File: src/rtl/s_pl_skid_buf_pkg.sv
// Shared types and constants for the s_pl_skid_buf elastic stage.
package s_pl_skid_buf_pkg;

    localparam int OCNT_W = 2;

    typedef enum logic [1:0] {
        ST_EMPTY = 2'd0,
        ST_BUSY  = 2'd1,
        ST_FULL  = 2'd2,
        ST_ILL   = 2'd3
    } state_t;

    typedef struct packed {
        logic ld_main;
        logic ld_skid;
        logic mv_skid;
    } ld_t;

    function automatic logic [OCNT_W-1:0] occ_of(input state_t s);
        logic [OCNT_W-1:0] n;
        n = '0;
        case (s)
            ST_BUSY: n = OCNT_W'(1);
            ST_FULL: n = OCNT_W'(2);
            default: n = '0;
        endcase
        return n;
    endfunction

endpackage

File: src/rtl/s_pl_skid_buf_ctl.sv
// Skid-buffer control: state machine, registered handshake/occupancy
// outputs and load enables for the main/skid data entries.
module s_pl_skid_ctl
    import s_pl_skid_buf_pkg::*;
(
    input  logic              clk,
    input  logic              rst_n,
    input  logic              i_clr,
    input  logic              i_vld,
    input  logic              i_ordy,
    output logic              o_irdy,
    output logic              o_ovld,
    output logic [OCNT_W-1:0] o_ocnt,
    output ld_t               o_ld
);

    state_t            r_state;
    logic              r_irdy;
    logic              r_ovld;
    logic [OCNT_W-1:0] r_ocnt;

    state_t w_nxt;
    ld_t    w_ld;
    logic   w_acc;
    logic   w_snd;

    assign w_acc = i_vld & r_irdy;
    assign w_snd = r_ovld & i_ordy;

    // Flush wins over everything and also suppresses data loads.
    always_comb begin
        w_nxt = r_state;
        w_ld  = '0;
        if (i_clr) begin
            w_nxt = ST_EMPTY;
        end else begin
            case (r_state)
                ST_EMPTY: begin
                    if (w_acc) begin
                        w_nxt       = ST_BUSY;
                        w_ld.ld_main = 1'b1;
                    end
                end
                ST_BUSY: begin
                    case ({w_acc, w_snd})
                        2'b11: w_ld.ld_main = 1'b1;
                        2'b10: begin
                            w_nxt        = ST_FULL;
                            w_ld.ld_skid = 1'b1;
                        end
                        2'b01: w_nxt = ST_EMPTY;
                        default: w_nxt = ST_BUSY;
                    endcase
                end
                ST_FULL: begin
                    if (w_snd) begin
                        w_nxt        = ST_BUSY;
                        w_ld.mv_skid = 1'b1;
                    end
                end
                default: w_nxt = ST_EMPTY;
            endcase
        end
    end

    always_ff @(posedge clk or negedge rst_n) begin
        if (!rst_n) begin
            r_state <= ST_EMPTY;
            r_irdy  <= 1'b0;
            r_ovld  <= 1'b0;
            r_ocnt  <= '0;
        end else begin
            r_state <= w_nxt;
            r_irdy  <= (w_nxt != ST_FULL);
            r_ovld  <= (w_nxt == ST_BUSY) || (w_nxt == ST_FULL);
            r_ocnt  <= occ_of(w_nxt);
        end
    end

    assign o_irdy = r_irdy;
    assign o_ovld = r_ovld;
    assign o_ocnt = r_ocnt;
    assign o_ld   = w_ld;

endmodule

File: src/rtl/s_pl_skid_buf.sv
// Two-entry elastic pipeline stage (main + skid) with registered ready,
// full 1 beat/cycle throughput and in-order delivery.
module s_pl_skid_buf
    import s_pl_skid_buf_pkg::*;
#(
    parameter int              SIZE    = 8,
    parameter logic [SIZE-1:0] RST_VAL = {SIZE{1'b0}}
) (
    input  logic            clk,
    input  logic            rst_n,
    input  logic            iclr,
    input  logic            ivld,
    input  logic [SIZE-1:0] idat,
    output logic            irdy,
    output logic            ovld,
    output logic [SIZE-1:0] odat,
    input  logic            ordy,
    output logic [1:0]      ocnt
);

    logic [SIZE-1:0]   r_main;
    logic [SIZE-1:0]   r_skid;
    ld_t               w_ld;
    logic [OCNT_W-1:0] w_ocnt;

    s_pl_skid_ctl u_ctl (
        .clk    (clk),
        .rst_n  (rst_n),
        .i_clr  (iclr),
        .i_vld  (ivld),
        .i_ordy (ordy),
        .o_irdy (irdy),
        .o_ovld (ovld),
        .o_ocnt (w_ocnt),
        .o_ld   (w_ld)
    );

    always_ff @(posedge clk or negedge rst_n) begin
        if (!rst_n) begin
            r_main <= RST_VAL;
            r_skid <= RST_VAL;
        end else begin
            if (w_ld.ld_main) begin
                r_main <= idat;
            end else if (w_ld.mv_skid) begin
                r_main <= r_skid;
            end
            if (w_ld.ld_skid) begin
                r_skid <= idat;
            end
        end
    end

    assign odat = r_main;
    assign ocnt = w_ocnt;

endmodule
File: config.mk
export PLATFORM = asap7
export DESIGN_NAME = s_pl_skid_buf
export DESIGN_NICKNAME = d
export VERILOG_FILES = /design/src/rtl/s_pl_skid_buf_pkg.sv /design/src/rtl/s_pl_skid_buf_ctl.sv /design/src/rtl/s_pl_skid_buf.sv
export SDC_FILE = /design/constraint.sdc
export NUM_CORES = 1
export LEC_CHECK = 0
export ABC_AREA = 1
export BUFFER_PORTS_ARGS = -buffer_cell BUFx2_ASAP7_75t_R
export CAP_MARGIN = 20
export CORE_MARGIN = 1
export CORE_UTILIZATION = 42
export CORNER = WC
export CTS_BUF_LIST = BUFx4_ASAP7_75t_R
export DETAILED_ROUTE_END_ITERATION = 16
export SLEW_MARGIN = 5
export SYNTH_ARGS = -nofsm -noshare
export SYNTH_HDL_FRONTEND = slang
export SYNTH_SLANG_ARGS = --single-unit
File: constraint.sdc
# times in ps, capacitances in fF
create_clock -name clk -period 580 [get_ports clk]
set_input_delay 58 -clock clk [delete_from_list [all_inputs] [get_ports clk]]
set_output_delay 58 -clock clk [all_outputs]
set_load 10 [all_outputs]
==> impl_metrics.tcl, run 1 <==
set metrics [dict create \
    crit_path_top_delay_cell "DFFASRHQNx1" \
    status "finished, final reports clean" \
    setup.worst_path.start "u_ctl.o_ocnt[1]" \
    vias 1177 \
    pin_count 25 \
    wl_m4_um 25 \
    crit_path_end "odat[0]" \
    hold_slack_ps 19.5 \
    power.density_nw_per_um2 5600 \
    hold_viol 0 \
    crit_path_start_kind "register" \
    fmax_ghz 2.39 \
    diodes 0 \
    instances_no_fill 230 \
    p_leak_nw 195 \
    yosys.area_share.simple_pct 42.8 \
    clk_latency_ps 75 \
    area_growth_pct 17.6 \
    routed_wl_um 304 \
    dp_hpwl_um 238 \
    slew_viol_final 0 \
    rsz0062_at_grt "false" \
    crit_fanout 16 \
    ys_seq_area_share_pct 38.7 \
    synth-compound-area-share_pct 5.95 \
    grt_usage_pct 5.20 \
    grt_pass1_wl_um 504 \
    cpMostUsedCell "NOR2x1" \
    post-place-ws_ps 158 \
    synth_comb_area_leader "simple AND/OR/NAND/NOR gates" \
    vias_per_cell 5.12 \
    cts.path.max_buffers 2 \
    fin_nets 194 \
    drc 0 \
    grt_max_degree 21 \
    ys_warn_count 1 \
    synth.distinct_cells 20 \
    first_pass_iters 4 \
    fp.dieW_um 8.83 \
    synth-xor-area-share_pct 0 \
    ys_top_cells_by_area "DFFASRHQNx1, NOR3x1, NAND2x1" \
    fin_ws_ps 162 \
    synth_area_um2 19.6 \
    max-vdd-ir-drop_uv 1340 \
    r2r-end "odat[0]" \
    htreeDepth 1 \
    synth_top_area_share_pct 38.7 \
    clock_skew_ps 4.13 \
    synthAdderAreaFrac_pct 0 \
    tightest_slew_ps 186 \
    setup_tns_ps 0 \
    first_iter_violations 38 \
    crit_chain "NOR3x1 -> NAND2x2 -> NOR2x1 -> NOR2x1 -> NAND2x1" \
    place_inst 225 \
    r2r_start "u_ctl.o_ocnt[1]" \
    wl_per_cell_um 1.32 \
    synth.largest_area_cell "DFFASRHQNx1" \
    arrival_ps 489 \
    cts_setup_buffers 0 \
    rrSetupSlack_ps 162 \
    rows 25 \
    syn_inst 137 \
    port_buffers 24 \
    end_kind "register" \
    grt_pass1_vias 1152 \
    clk_pin_slew_ps 35 \
    place.gp.congestion 0.487 \
    routed.top_layer "M5" \
    setup_violations 0 \
    cts_buffers 3 \
    drv_cap 0 \
    drive_above_1_share_pct 25.6 \
    core_um2 45.9 \
    worstPathRequired_ps 650 \
    dr_wl_m3_um 147 \
    max_stage_delay_ps 169 \
    period_needed_ps 418 \
    grt_overflow 0 \
    crit_type "register to register" \
    cts_root_buffer "BUFx4" \
    ys_ff_latch 20 \
    drt-m2-wl_um 116 \
    die_height_um 8.83 \
    syn_area_per_cell_um2 0.143 \
    worstRegToRegCells 5 \
    postRouteAntennaNets 0 \
    period_share_pct 72.2 \
    initial_core_util_pct 42.7 \
    hold_path_class "input pin to async pin" \
    max_slew_margin_pct 41.9 \
    cts_sinks 20 \
    cts_tree "built" \
    die_area_um2 78.0 \
]
-- through the flow --
stage / utilization [%] / total power (W) / instance area (um^2)
2_1_floorplan: - / 0.000104 / 20.4
3_3_place_gp: 49.3 / 0.000112 / 22.6
3_5_place_dp: 49.3 / 0.000112 / 22.6
4_1_cts: 50.2 / 0.000131 / 23.1
5_1_grt: 50.2 / 0.000134 / 23.1
6_report: 50.2 / 0.000129 / 23.1
-- kinds of logic (layout without fill, tap and decap cells) --
group / Yosys count / count (layout)
compound gates: 12 / 12
flops: 20 / 20
simple gates: 73 / 73
buf+inv: 31 / 55
other cells: 1 / 20
-- cells in the final DEF (no fill, tap or decap) --
cell and n:
NAND2x1 17, NAND2x2 7, INVx11 1, NAND3x1 8
NOR2x1 17, BUFx4 3, INVx4 2, TIEHIx1 20
AND3x1 1, INVx2 3, BUFx2 25, INVx1 21
AOI21x1 1, NOR2x2 5, OAI21x1 3, DFFASRHQNx1 20
AO21x1 8, NOR3x1 10, OR3x1 8
-- what timing repair did --
| item | 4_1_cts | 5_1_grt |
|---|---|---|
| hold buffers | 1 | 0 |
| setup endpoints to repair | 0 | 0 |
| resized for setup | 0 | 0 |
| hold endpoints to repair | 20 | 0 |
-- per-layer routing --
layer	global-route usage, %	up-vias
M7	0	-
M3	9.81	47
M1	-	483
M6	0	0
M5	2.23	0
M4	2.08	16
M2	11.3	631
-- report_power, final --
part / switching [W] / internal [W]
Clock: 0.0000102 / 0.00000768
Sequential: 0.00000684 / 0.0000445
Combinational: 0.0000400 / 0.0000197
Total: 0.0000570 / 0.0000719
-- worst max-delay path: cells and delay by family, from the launching register on --
| kind | cells | cell delay [ps] |
|---|---|---|
| flip-flops | 1 | 169 |
| AND/OR/NAND/NOR | 5 | 240 |
-- Yosys cell counts (all sizes together) --
cell,n
NAND3,8
NAND2,24
AO21,8
NOR2,22
DFFASRHQN,20
TIEHI,1
AND3,1
OR3,8
OAI21,3
AOI21,1
BUF,5
INV,26
NOR3,10
-- final cells by class --
cell class / instances / area (um^2)
fillers: 260 / 22.9
multi-input cells: 85 / 9.56
flip-flops and latches: 20 / 7.58
repair buffers: 25 / 1.82
well taps: 50 / 1.46
inverters: 26 / 1.40
tie cells: 20 / 0.875
clock buffers: 3 / 0.306
clock inverters: 1 / 0.0583
-- sequential cells by signal, summed over array words and instances, names as in the netlist --
register,cells
u_ctl.o_irdy,1
u_ctl.r_state,1
u_ctl.o_ocnt,1
u_ctl.o_ovld,1
r_skid,8
odat,8
-- worst min path at each step --
stage / to / slack (ps)
6_report: odat[0] / 19
5_1_grt: odat[1] / 20
4_1_cts: odat[3] / 19
3_5_place_dp: odat[0] / 88
3_3_place_gp: odat[1] / 87
2_1_floorplan: odat[0] / 30
No activity file was read; power rests on OpenSTA's default activity.
==> run 2: changes to the inputs <==
--- a/config.mk
+++ b/config.mk
@@ -13,6 +13,7 @@
 export CORNER = WC
 export CTS_BUF_LIST = BUFx4_ASAP7_75t_R
 export DETAILED_ROUTE_END_ITERATION = 16
+export PLACE_DENSITY = 0.66
 export SLEW_MARGIN = 5
 export SYNTH_ARGS = -nofsm -noshare
 export SYNTH_HDL_FRONTEND = slang
==> constraint.sdc (replaced) <==
# times in ps, capacitances in fF
create_clock -name clk -period 340 [get_ports clk]
set_input_delay 34 -clock clk [delete_from_list [all_inputs] [get_ports clk]]
set_output_delay 34 -clock clk [all_outputs]
set_load 10 [all_outputs]
==> run 2 against run 1 <==
- fmax grew 24%
- utilization grew 4.4 points
- first-iteration DRC count shrank 79%
- non-clock buffer count grew 18
- clock skew grew 0.85 ps
- hold slack lost 14 ps
==> impl_metrics.tcl, run 2 (same netlist as run 1, synthesis figures left out) <==
set metrics [dict create \
    fin_nets 213 \
    arrival_ps 385 \
    cts_root_buffer "BUFx4" \
    grt_usage_pct 5.30 \
    pin_count 25 \
    place_inst 235 \
    fmax_ghz 2.97 \
    cts.path.max_buffers 2 \
    p_sw_share_pct 44.1 \
    drc 0 \
    period_needed_ps 337 \
    first_iter_violations 8 \
    p_leak_nw 240 \
    cts_tree "built" \
    slew_viol_final 0 \
    max_stage_delay_ps 111 \
    fin_ws_ps 3.47 \
    tightest_slew_ps 142 \
    clock_skew_ps 4.98 \
    port_buffers 24 \
    post-place-ws_ps -0.418 \
    first_pass_iters 3 \
    wl_per_cell_um 1.31 \
    die_height_um 8.83 \
    routed_wl_um 326 \
    rows 25 \
    p_switching_w 0.000101 \
    max_slew_margin_pct 55.7 \
    wl_m4_um 25 \
    initial_core_util_pct 42.7 \
    hold_viol 0 \
    grt_overflow 0 \
    setup_violations 0 \
    vias 1269 \
    die_area_um2 78.0 \
    crit_fanout 5 \
    cts_sinks 20 \
    instances_no_fill 249 \
    status "finished, final reports clean" \
    postRouteAntennaNets 0 \
    cpMostUsedCell "BUFx3" \
    seq_power_share_pct 38.0 \
    cts_buffers 3 \
    grt_max_degree 21 \
    hold_slack_ps 5.61 \
    worstPathRequired_ps 389 \
    vias_per_cell 5.10 \
    period_share_pct 99.0 \
    area_growth_pct 28.0 \
    pwr-share-comb_pct 47.9 \
    max-vdd-ir-drop_uv 1640 \
    clk_latency_ps 76 \
    final_util_pct 54.7 \
    place.gp.congestion 0.494 \
    htreeDepth 1 \
    drv_cap 0 \
    drt-m2-wl_um 124 \
    pwr-share-clk_pct 14.0 \
    drive_above_1_share_pct 33.2 \
    dr_wl_m3_um 161 \
    mostFrequentLayoutCells "BUFx2, INVx1, DFFASRHQNx1, TIEHIx1" \
    intPower_w 0.000127 \
    crit_path_start_kind "register" \
    diodes 0 \
    fp.dieW_um 8.83 \
    core_um2 45.9 \
    crit_chain "INVx4 -> OAI21x1 -> BUFx3 -> BUFx3 -> OR3x1 -> NAND2x1" \
    clk_pin_slew_ps 38 \
    final_common_cell "BUFx2" \
    hold_path_class "input pin to register" \
    crit_type "register to register" \
    rsz0062_at_grt "true" \
    grt_pass1_vias 1223 \
    power.density_nw_per_um2 9080 \
    grt_pass1_wl_um 524 \
    end_kind "register" \
    crit_path_top_delay_cell "DFFASRHQNx1" \
    dp_hpwl_um 238 \
]
[run 2: cell count changes in the layout (fill, tap and decap cells not counted), sizes merged]
cell and delta:
BUF +18, NAND2 +1
[run 2: critical path, delay by kind of cell, from the launching register on]
family	cells	cell delay [ps]
buffers and inverters	3	99
DFF	1	111
AOI/OAI and AO/OA	1	32
and+or+nand+nor	2	66
[run 2: area by class of cell]
class / count / area [um^2]
fillers: 261 / 20.8
multi-input cells: 86 / 9.84
flip-flops and latches: 20 / 7.58
repair buffers: 43 / 3.56
well taps: 50 / 1.46
inverters: 26 / 1.41
tie cells: 20 / 0.875
clock buffers: 3 / 0.306
clock inverters: 1 / 0.0729
[run 2: final timing paths]
| check | startpoint | endpoint | slack [ps] | cells after the start |
|---|---|---|---|---|
| max reg2reg | u_ctl.r_state[0] | r_skid[4] | 3 | 6 |
| min reg2reg | r_skid[5] | r_skid[5] | 105 | 2 |
| max in group asynchronous | rst_n | r_skid[4] | 282 | 3 |
| min | idat[2] | r_skid[2] | 6 | 4 |
| max | u_ctl.r_state[0] | r_skid[4] | 3 | 6 |
| min in group asynchronous | rst_n | odat[0] | 17 | 3 |
[run 2: metal layers]
layer / vias to the layer above / GRT usage (%) / part of all wire [%]
M6: 0 / 0 / 0
M2: 685 / 11.6 / 38
M4: 15 / 1.92 / 7.7
M5: 0 / 2.23 / 4.6
M7: - / 0 / 0
M1: 521 / - / -
M3: 48 / 10.1 / 49
[run 2: per-stage QoR]
| stage | power, W | TNS (ps) | instance area [um^2] |
|---|---|---|---|
| 5_1_grt | 0.000236 | -30.7 | 25.1 |
| 3_5_place_dp | 0.000193 | -0.418 | 23.7 |
| 3_3_place_gp | 0.000192 | 0 | 23.7 |
| 4_1_cts | 0.000227 | 0 | 24.6 |
| 6_report | 0.000228 | 0 | 25.1 |
| 2_1_floorplan | 0.000177 | -66.2 | 20.5 |
[run 2: repair_timing]
item / in CTS / in global routing
hold buffers: 2 / 0
pin swaps: 1 / 5
endpoints found under the hold margin: 20 / 0
resized for setup: 1 / 4
setup buffers: 4 / 3
cloned: 0 / 1
endpoints found under the setup margin: 3 / 13
[run 2: power groups by stage]
stage / registers [W] / logic, W / clock network (W)
2_1_floorplan: 0.0000870 / 0.0000898 / 0
3_3_place_gp: 0.0000878 / 0.000104 / 0
3_5_place_dp: 0.0000883 / 0.000105 / 0
4_1_cts: 0.0000868 / 0.000108 / 0.0000325
5_1_grt: 0.0000880 / 0.000114 / 0.0000339
6_report: 0.0000867 / 0.000109 / 0.0000320
